## config.mk

```make
export PLATFORM = ihp-sg13g2
export DESIGN_NAME = div_issue_seq
export DESIGN_NICKNAME = d
export VERILOG_FILES = /design/src/rtl/div_issue_seq.sv
export SDC_FILE = /design/constraint.sdc
export NUM_CORES = 1
export LEC_CHECK = 0
export BUFFER_PORTS_ARGS = -buffer_cell sg13g2_buf_2
export CAP_MARGIN = 5
export CORE_UTILIZATION = 35
export DETAILED_ROUTE_END_ITERATION = 10
export SYNTH_ARGS = -nofsm -noshare
export SYNTH_HDL_FRONTEND = slang
export SYNTH_SLANG_ARGS = --single-unit
```

## constraint.sdc

```tcl
create_clock -name clk -period 1.61 [get_ports clk]
set_clock_uncertainty 0.1 [all_clocks]
set_input_delay 0.4025 -clock clk [delete_from_list [all_inputs] [get_ports clk]]
set_output_delay 0.4025 -clock clk [all_outputs]
set_load 0.01 [all_outputs]
```

## src/rtl/div_issue_seq.sv

```systemverilog
// div_issue_seq: issues operands to a combinational divider, holds them LAT cycles,
// then captures the selected result and flags into a valid/ready response register.
module div_issue_seq #(
    parameter int N    = 32,
    parameter int LAT  = 2,
    parameter int TAGW = 5
) (
    input  logic            clk,
    input  logic            rst,
    input  logic            flush,
    input  logic            req_valid,
    output logic            req_ready,
    input  logic [N-1:0]    req_x,
    input  logic [N-1:0]    req_y,
    input  logic [1:0]      req_op,
    input  logic [TAGW-1:0] req_tag,
    output logic [N-1:0]    div_x,
    output logic [N-1:0]    div_y,
    output logic            div_signed,
    input  logic [N-1:0]    div_q,
    input  logic [N-1:0]    div_r,
    input  logic            div_d0,
    input  logic            div_ov,
    output logic            rsp_valid,
    input  logic            rsp_ready,
    output logic [N-1:0]    rsp_data,
    output logic [TAGW-1:0] rsp_tag,
    output logic            rsp_dz,
    output logic            rsp_ov,
    output logic            busy
);
    typedef enum logic [1:0] {IDLE, WAIT, RESP} state_t;
    state_t          state_q;
    logic [3:0]      cnt_q;
    logic [N-1:0]    div_x_q, div_y_q, rsp_data_q;
    logic            div_signed_q, rem_q, rsp_valid_q, rsp_dz_q, rsp_ov_q;
    logic [TAGW-1:0] tag_q, rsp_tag_q;
    logic            accept;
    // A draining response frees the slot in the same cycle, so issue can be back-to-back.
    assign req_ready  = ~flush & (state_q == IDLE | (state_q == RESP & rsp_ready));
    assign accept     = req_valid & req_ready;
    assign busy       = state_q != IDLE;
    assign div_x      = div_x_q;
    assign div_y      = div_y_q;
    assign div_signed = div_signed_q;
    assign rsp_valid  = rsp_valid_q;
    assign rsp_data   = rsp_data_q;
    assign rsp_tag    = rsp_tag_q;
    assign rsp_dz     = rsp_dz_q;
    assign rsp_ov     = rsp_ov_q;
    always_ff @(posedge clk) begin
        if (rst) begin
            state_q      <= IDLE;
            cnt_q        <= '0;
            div_x_q      <= '0;
            div_y_q      <= '0;
            div_signed_q <= 1'b0;
            rem_q        <= 1'b0;
            tag_q        <= '0;
            rsp_valid_q  <= 1'b0;
            rsp_data_q   <= '0;
            rsp_tag_q    <= '0;
            rsp_dz_q     <= 1'b0;
            rsp_ov_q     <= 1'b0;
        end else if (flush) begin
            state_q     <= IDLE;
            rsp_valid_q <= 1'b0;
            cnt_q       <= '0;
        end else begin
            case (state_q)
                IDLE: ;
                WAIT:
                    if (cnt_q != 4'd0) cnt_q <= cnt_q - 4'd1;
                    else begin
                        rsp_data_q  <= rem_q ? div_r : div_q;
                        rsp_dz_q    <= div_d0;
                        rsp_ov_q    <= div_ov & div_signed_q;
                        rsp_tag_q   <= tag_q;
                        rsp_valid_q <= 1'b1;
                        state_q     <= RESP;
                    end
                RESP:
                    if (rsp_ready) begin
                        rsp_valid_q <= 1'b0;
                        state_q     <= IDLE;
                    end
                default: state_q <= IDLE;
            endcase
            if (accept) begin
                div_x_q      <= req_x;
                div_y_q      <= req_y;
                div_signed_q <= req_op[0];
                rem_q        <= req_op[1];
                tag_q        <= req_tag;
                cnt_q        <= 4'(LAT - 1);
                state_q      <= WAIT;
            end
        end
    end
endmodule

```

==> results_dict.tcl, run 1 <==
set metrics [dict create \
    status "finished, violations left" \
    violations "max-fanout violations" \
    synth.area.top_cells "dfrbpq_1, mux2_1, nor2b_1" \
    place_ws_ns -0.0108 \
    die_area_um2 45300 \
    maxSlewHeadroom_pct 90.5 \
    synth.distinct_cells 26 \
    synth_flop_cell "dfrbpq_1" \
    detail-route-antenna-nets 0 \
    grt_pass1_vias 5581 \
    grt-ovfl-total 0 \
    synth_top_area_share_pct 51.8 \
    num-fill-cells 1753 \
    cts_made_buffers 49 \
    drt-total-wl_um 25600 \
    finalCriticalPeriod_ns 1.46 \
    yosys_register_bits 117 \
    grt-busiest-layer "Metal2" \
    grt_pass1_wl_um 38400 \
    drc 0 \
    p_per_area_nw_per_um2 554 \
    seq_area_frac_synth_pct 51.8 \
    fmax_mhz 685 \
    drive_gt1_share_pct 30.3 \
    syn_avg_cell_area_um2 18.6 \
    crit_path_end_kind "output pin" \
    dpl.cell_count 995 \
    clock_path_buffers 3 \
    grt_usage_pct 7.54 \
    start_util_pct 35.9 \
    grt_use_metal3_pct 13.4 \
    routed_via_density 4.73 \
    fin_setup_tns_ns 0 \
    area_growth_pct 44.5 \
    postCtsSetupRepairBufs 0 \
    r2r_start "state_q[0]$_SDFFE_PP0P_" \
    synth_warnings 1 \
    first_iter_violations 151 \
    vdd_drop_max_mv 8.13 \
    startpoint "state_q[1]$_SDFFE_PP0P_" \
    netlist_instances 594 \
    nWellTaps 0 \
    use_metal2_pct 17.0 \
    layout.cells.non_filler 1055 \
    setup_violations 0 \
    die_height_um 213 \
    cts_hold_buf 0 \
    leakagePower_nw 1030 \
    cts.reportedPaths.clkPinSlew_ns 0.02 \
    start_kind "register" \
    io_pins 249 \
    cts_resized 0 \
    hold_path_startpoint "rsp_ready" \
    dpl.hpwl_um 21100 \
    worst_slack_ns 0.150 \
    rsz0062_at_grt "false" \
    regArea_um2 5730 \
    cts_tree "built" \
    tightestPinTransition_ns 0.238 \
    clkSinkCount 117 \
    fp.coreArea_um2 30800 \
    vias 4986 \
    place.gp.congestion 0.582 \
    yosysMostFrequentCell "nor2b_1" \
    drv_fanout 1 \
    holdWs_ns 0.180 \
    gr-usage-metal4_pct 0 \
    synth_common_cells "nor2b_1, dfrbpq_1, mux2_1, a21oi_1, nand2b_1" \
    required_ns 1.11 \
    worstPathArrival_ns 0.96 \
    wl_per_cell_um 24.3 \
    multiInputGateArea_um2 4820 \
    hold_viol_final 0 \
    ctsRootBufferMaster "buf_8" \
    yosysTopAreaCell "dfrbpq_1" \
    fin_crit_sh_pct 90.7 \
    clk_latency_ns 0.37 \
    port_buffers 248 \
    netlist_area_um2 11100 \
    drtPass1Iterations 4 \
    crit_type "reg2out" \
    htreeDepth 5 \
    antennaDiodeCount 0 \
    cap_viol_max_count 0 \
    final_max_slew_viol_count 0 \
    cp_max_fo 5 \
    antenna_found_initial 0 \
    final_nets 1188 \
    fin_total_pwr_mw 8.86 \
    grt_max_degree 17 \
    die_w_um 213 \
    num_rows 46 \
    hold_path.class "in2reg" \
]
[state kept, by name, summed over array words and instances, names as in the netlist, 2 cells and up]
name / count
rsp_data: 32
div_y: 32
rsp_tag: 5
tag_q: 5
div_x: 32
cnt_q: 4
state_q: 2
[layout make-up]
type                       instances  share of cell area [%]
sequential                       117                    35.8
multi-input combinational        424                    30.1
timing repair buffer             333                    18.8
clock buffer                      49                    9.40
tie                              117                    5.31
clock inverter                    11                   0.374
inverter                           4                   0.136
[routing by layer]
metal   wire length, um  up-vias
Metal2            12900     2129
Metal4               57        0
Metal1                -     2843
Metal3            12700       14
Metal5                0        -
[report_power, final]
| part | total, mW | internal (mW) | switching [mW] |
|---|---|---|---|
| logic | 0.639 | 0.367 | 0.272 |
| clock network | 4.12 | 2.96 | 1.16 |
| registers | 4.11 | 4.07 | 0.0365 |
[worst max-delay path, stage by stage (launching register included)]
cell and delay, ns:
dfrbpq_1 0.20, nor2b_1 0.14, buf_2 0.12, nor3_1 0.04, buf_2 0.09
[cells by family (layout without fill, tap and decap cells)]
group | after synthesis | count (layout) | synth area share (%)
multiplexers | 110 | 110 | 18.0
AO/OA/AOI/OAI | 41 | 41 | 3.38
AND/OR/NAND/NOR | 273 | 273 | 22.1
other | 1 | 117 | 0.0656
buffers and inverters | 52 | 397 | 4.59
flip-flops | 117 | 117 | 51.8
[worst paths after layout]
check,slack [ns],endpoint,depth (start not counted)
worst max-delay path,0.15,req_ready,4
worst min register to register,0.21,cnt_q[3]$_SDFFE_PP0P_,2
worst min-delay path,0.18,rsp_valid$_SDFFE_PP0P_,3
worst max register to register,0.23,div_y[14]$_SDFFE_PP0P_,6
[cell usage in the layout, fill, tap and decap left out, types with 2 or more instances in the layout]
master    count
nand2b_1     35
nor2_1        3
or2_1         2
buf_2       261
nor2b_1     184
buf_16       16
dfrbpq_1    117
nor3_1        6
nand2_1      33
buf_1        63
mux2_1      110
nor4_1        2
a21oi_1      36
tiehi       117
or3_1         2
inv_1        15
buf_4         3
o21ai_1       4
buf_8        39
[stage by stage]
step	util (%)	instance area [um2]
global route	51.9	16000
CTS	51.9	16000
floorplan	-	11900
global placement	46.8	14400
detailed placement	46.9	14400
finish	51.9	16000
No activity file was read; power rests on OpenSTA's default activity.
==> run 2, diff against run 1 <==
--- a/config.mk
+++ b/config.mk
@@ -5,6 +5,7 @@
 export SDC_FILE = /design/constraint.sdc
 export NUM_CORES = 1
 export LEC_CHECK = 0
+export ABC_AREA = 1
 export BUFFER_PORTS_ARGS = -buffer_cell sg13g2_buf_2
 export CAP_MARGIN = 5
 export CORE_UTILIZATION = 35
==> constraint.sdc (replaced) <==
create_clock -name clk -period 1.61 [get_ports clk]
set_clock_uncertainty 0.1 [all_clocks]
set_input_delay 0.4025 -clock clk [delete_from_list [all_inputs] [get_ports clk]]
set_output_delay 0.4025 -clock clk [all_outputs]
set_load 0.1 [all_outputs]
==> run 2 against run 1 <==
Effect of this change: routed wire length down 7.3%; sequential power increased by 1%; count of clock-buffer cells in the layout unchanged; critical path depth unchanged; register-to-register slack gained 0.07 ns; clock power about the same; die area is 8.9% lower; first-iteration DRC count decreased by 8.6%; total power grew 3.7%; the run still ends with max-fanout violations unresolved.
==> results_dict.tcl, run 2 <==
set metrics [dict create \
    hold_viol_final 0 \
    crit_type "reg2out" \
    grt_pass1_wl_um 35900 \
    detail-route-antenna-nets 0 \
    area_growth_pct 49.6 \
    p_per_area_nw_per_um2 621 \
    grt_pass1_vias 5474 \
    io_pins 249 \
    synth.area.top_cells "dfrbpq_1, a21oi_1, o21ai_1" \
    reg2reg_slack_ns 0.30 \
    cap_viol_max_count 0 \
    maxSlewHeadroom_pct 88.4 \
    metal3WireLength_um 12100 \
    netlist_instances 596 \
    die_w_um 203 \
    drt-metal2-wl_um 11500 \
    rsz0062_at_grt "false" \
    clock_path_buffers 3 \
    syn_avg_cell_area_um2 16.6 \
    dpl.hpwl_um 19400 \
    die_area_um2 41300 \
    synth_flop_cell "dfrbpq_1" \
    synth_warnings 1 \
    finalCriticalPeriod_ns 1.50 \
    vdd_drop_max_mv 8.55 \
    yosys_register_bits 117 \
    leakagePower_nw 920 \
    antennaDiodeCount 0 \
    cts.reportedPaths.clkPinSlew_ns 0.02 \
    drt-total-wl_um 23700 \
    drive_gt1_share_pct 36.0 \
    yosysTopAreaCell "dfrbpq_1" \
    yosysMostFrequentCell "a21oi_1" \
    critPathCapture "req_ready" \
    grt_usage_pct 7.73 \
    final_nets 1182 \
    dr_wl_metal4_um 70 \
    hold_path.class "in2reg" \
    final_common_cell "buf_2" \
    start_kind "register" \
    cp_max_fo 4 \
    vias 4957 \
    final_cell_mix "buf_2, a21oi_1, dfrbpq_1, tiehi, inv_1" \
    fin_crit_sh_pct 93.1 \
    routed_via_density 4.73 \
    wl_per_cell_um 22.6 \
    drc 0 \
    clk_latency_ns 0.36 \
    fmax_mhz 667 \
    cts_resized 0 \
    tightestPinTransition_ns 0.292 \
    required_ns 1.11 \
    drtPass1Iterations 4 \
    postCtsSetupRepairBufs 0 \
    setup_violations 0 \
    crit_path_end_kind "output pin" \
    clkSinkCount 117 \
    drv_fanout 1 \
    violations "max-fanout violations" \
    netlist_area_um2 9900 \
    htreeDepth 5 \
    start_util_pct 35.5 \
    fp.coreArea_um2 27900 \
    place.gp.congestion 0.578 \
    port_buffers 248 \
    nWellTaps 0 \
    fin_setup_tns_ns 0 \
    die_height_um 203 \
    num_rows 44 \
    hold_path_startpoint "req_x[19]" \
    utilization_pct 53.1 \
    r2r_start "state_q[0]$_SDFFE_PP0P_" \
    r2r-end "rsp_data[25]$_SDFFE_PP0P_" \
    final_max_slew_viol_count 0 \
    synth_top_area_share_pct 57.9 \
    seq_area_frac_synth_pct 57.9 \
    grt-ovfl-total 0 \
    first_iter_violations 138 \
    worstPathArrival_ns 1.00 \
    cts_hold_buf 0 \
    grt_max_degree 17 \
    antenna_found_initial 0 \
    fin_total_pwr_mw 9.19 \
    cts_made_buffers 49 \
    synth_common_cells "a21oi_1, dfrbpq_1, inv_1, o21ai_1, nor2_1" \
    rr_worst_depth 9 \
    startpoint "state_q[1]$_SDFFE_PP0P_" \
    status "finished, violations left" \
    cts_tree "built" \
    ctsRootBufferMaster "buf_8" \
    synth.distinct_cells 22 \
]
## run 2: changes by cell type after synthesis, sizes merged, moves of 4 or more
cell,previous run,this run
a21oi,36,148
nor2,3,72
buf,48,42
nor3,6,2
mux2,110,0
nand2,33,22
nor2b,184,32
nand2b,35,1
inv,4,80
o21ai,4,73
## run 2: cell type report
class	instances	area, um2
clock buffers	49	1500
flip-flops and latches	117	5730
tie cells	117	849
inverters	80	450
clock inverters	11	59.9
multi-input cells	356	3310
fillers	1611	13100
repair buffers	319	2900
## run 2: worst min path at each step
stage	cells past startpoint	slack (ns)	endpoint
6_report	3	0.10	div_x[19]$_SDFFE_PP0P_
5_1_grt	3	0.07	div_x[27]$_SDFFE_PP0P_
4_1_cts	3	0.08	div_x[19]$_SDFFE_PP0P_
3_5_place_dp	2	0.19	rsp_data[11]$_SDFFE_PP0P_
3_3_place_gp	2	0.19	rsp_tag[4]$_SDFFE_PP0P_
2_1_floorplan	2	0.18	cnt_q[2]$_SDFFE_PP0P_
## run 2: routing by layer
layer | global-route usage (%) | part of all wire [%] | up-vias
Metal5 | 0 | 0 | -
Metal4 | 0 | 0.29 | 0
Metal3 | 14.2 | 51 | 21
Metal2 | 16.9 | 49 | 2125
Metal1 | - | - | 2811
## run 2: cell families (layout without fill, tap and decap cells)
group | count (synthesis) | in the layout | synth area share (%)
flops | 117 | 117 | 57.9
simple gates | 134 | 134 | 11.9
xor+xnor | 1 | 1 | 0.147
buf+inv | 122 | 459 | 8.58
other cells | 1 | 117 | 0.0733
compound gates | 221 | 221 | 21.4
## run 2: where the power goes
part | switching (mW) | total, mW | internal (mW)
combinational | 0.674 | 0.935 | 0.261
clock | 1.15 | 4.11 | 2.96
sequential | 0.0494 | 4.15 | 4.10
## run 2: stage by stage
step	worst slack, ns	hold slack (ns)	instance area [um2]	std cells
after detailed placement	0.158	0.190	13200	989
after floorplan	0.0220	0.176	10700	712
after global routing	0.0295	0.0714	14800	1049
after global placement	0.159	0.187	13200	989
after CTS	0.0903	0.0784	14800	1049
final	0.111	0.102	14800	1049
## run 2: worst max-delay path, stage by stage, from the launching register on
cell and delay (ns):
dfrbpq_1 0.22, inv_1 0.06, o21ai_1 0.11, nor2_1 0.05
buf_2 0.19
==> run 3, diff against run 2 <==
--- a/config.mk
+++ b/config.mk
@@ -8,6 +8,7 @@
 export ABC_AREA = 1
 export BUFFER_PORTS_ARGS = -buffer_cell sg13g2_buf_2
 export CAP_MARGIN = 5
+export CORE_ASPECT_RATIO = 0.6
 export CORE_UTILIZATION = 35
 export DETAILED_ROUTE_END_ITERATION = 10
 export SYNTH_ARGS = -nofsm -noshare
==> run 3 against run 2 <==
Effect of this change: the run still ends with max-fanout violations unresolved; count of clock-buffer cells in the layout unchanged; cell count rose by 2.0%; clock power about the same; first-iteration DRC count up 3.6%; maximum frequency rose by 0.41%; final area rose by 1.2%; combinational power grew 2.2%; register-to-register slack got worse by 0.08 ns; sequential share of layout area down 0.45 points; critical endpoint unchanged; largest power group unchanged.
==> results_dict.tcl, run 3 (synthesis gave the netlist of run 2 again) <==
set metrics [dict create \
    status "finished, violations left" \
    violations "max-fanout violations" \
    gr-usage-metal4_pct 0 \
    clkSinkCount 117 \
    layout.cells.non_filler 1070 \
    grt_usage_pct 7.62 \
    dpl.hpwl_um 20100 \
    crit_type "reg2out" \
    num_rows 34 \
    start_kind "register" \
    antennaDiodeCount 0 \
    area_growth_pct 51.3 \
    finalCriticalPeriod_ns 1.49 \
    crit_path_end_kind "output pin" \
    antenna_found_initial 0 \
    holdWs_ns 0.102 \
    worst_slack_ns 0.117 \
    detail-route-antenna-nets 0 \
    htreeDepth 5 \
    io_pins 249 \
    port_buffers 248 \
    die_w_um 252 \
    p_per_area_nw_per_um2 615 \
    reg2reg_slack_ns 0.22 \
    maxSlewHeadroom_pct 90.7 \
    fin_crit_sh_pct 92.7 \
    ctsRootBufferMaster "buf_8" \
    rsz0062_at_grt "false" \
    vias 5050 \
    nWellTaps 0 \
    startpoint "state_q[1]$_SDFFE_PP0P_" \
    die_height_um 165 \
    grt_use_metal3_pct 14.0 \
    utilization_pct 53.8 \
    tightestPinTransition_ns 0.234 \
    drive_gt1_share_pct 35.1 \
    fp.coreArea_um2 27800 \
    cp_max_fo 4 \
    critPathCapture "req_ready" \
    die_area_um2 41700 \
    hold_viol_final 0 \
    cp_slowest_cell "dfrbpq_1" \
    max_stage_delay_ns 0.24 \
    place.gp.congestion 0.576 \
    cts_tree "built" \
    routed_via_density 4.72 \
    final_common_cell "buf_2" \
    dpl.cell_count 1010 \
    drc 0 \
    rr_worst_depth 10 \
    vdd_drop_max_mv 6.34 \
    grt_max_degree 17 \
    final_cell_mix "buf_2, a21oi_1, dfrbpq_1, tiehi, inv_1" \
    clk_latency_ns 0.36 \
    fin_setup_tns_ns 0 \
    hold_path.class "in2reg" \
    cp_cell_sequence "inv_1 -> o21ai_1 -> nor2_1 -> buf_4" \
    grt_pass1_vias 5458 \
    cap_viol_max_count 0 \
    final_nets 1203 \
    drtPass1Iterations 4 \
    use_metal2_pct 16.8 \
    grt_pass1_wl_um 36200 \
    r2r_start "state_q[1]$_SDFFE_PP0P_" \
    worstPathArrival_ns 0.99 \
    setup_violations 0 \
    required_ns 1.11 \
    final_area_um2 15000 \
    cts_made_buffers 49 \
    grt-ovfl-total 0 \
    grt-busiest-layer "Metal2" \
    final_max_slew_viol_count 0 \
    place_ws_ns 0.0567 \
    leakagePower_nw 905 \
    placed_area_um2 13400 \
    drt-total-wl_um 24400 \
    clock_path_buffers 3 \
    drv_fanout 1 \
    fin_total_pwr_mw 9.22 \
    first_iter_violations 143 \
    cts.reportedPaths.clkPinSlew_ns 0.02 \
    r2r-end "div_y[25]$_SDFFE_PP0P_" \
    cts_hold_buf 0 \
    wl_per_cell_um 22.8 \
    start_util_pct 35.6 \
    fmax_mhz 670 \
]
[run 3: cell count changes in the layout (fill, tap and decap cells not counted)]
cell | previous run | this run
buf_2 | 264 | 259
buf_1 | 47 | 70
buf_8 | 38 | 39
buf_4 | 3 | 5
[run 3: repair_timing]
item	4_1_cts	5_1_grt
gates resized for setup	0	1
endpoints found under the setup margin	0	1
setup buffers	0	0
[run 3: worst min path at each step]
stage,startpoint,to,slack [ns],cells past startpoint
2_1_floorplan,cnt_q[2]$_SDFFE_PP0P_,cnt_q[2]$_SDFFE_PP0P_,0.18,2
3_3_place_gp,rsp_data[20]$_SDFFE_PP0P_,rsp_data[20]$_SDFFE_PP0P_,0.19,2
3_5_place_dp,cnt_q[3]$_SDFFE_PP0P_,cnt_q[2]$_SDFFE_PP0P_,0.19,2
4_1_cts,req_y[23],div_y[23]$_SDFFE_PP0P_,0.07,3
5_1_grt,req_y[23],div_y[23]$_SDFFE_PP0P_,0.07,3
6_report,req_y[23],div_y[23]$_SDFFE_PP0P_,0.10,3
[run 3: worst max-delay path: cells and delay by family, from the launching register on]
family,cells,cell delay (ns)
flops,1,0.24
buf+inv,2,0.21
compound gates,1,0.12
simple gates,1,0.06
[run 3: power breakdown]
part	total, mW	switching [mW]	internal [mW]
clock	4.11	1.15	2.96
combinational	0.956	0.684	0.272
sequential	4.15	0.0495	4.10
total	9.22	1.89	7.33
[run 3: layer usage]
layer	routed length, um	up-vias
Metal1	-	2851
Metal3	12200	18
Metal4	70	0
Metal5	0	-
Metal2	12200	2181
[run 3: layout make-up]
type                            count  area [um2]
Multi-Input combinational cell    356        3310
Clock buffer                       49        1500
Sequential cell                   117        5730
Inverter                           80         450
Fill cell                        1595       12800
Tie cell                          117         849
Timing Repair Buffer              340        3070
Clock inverter                     11        59.9
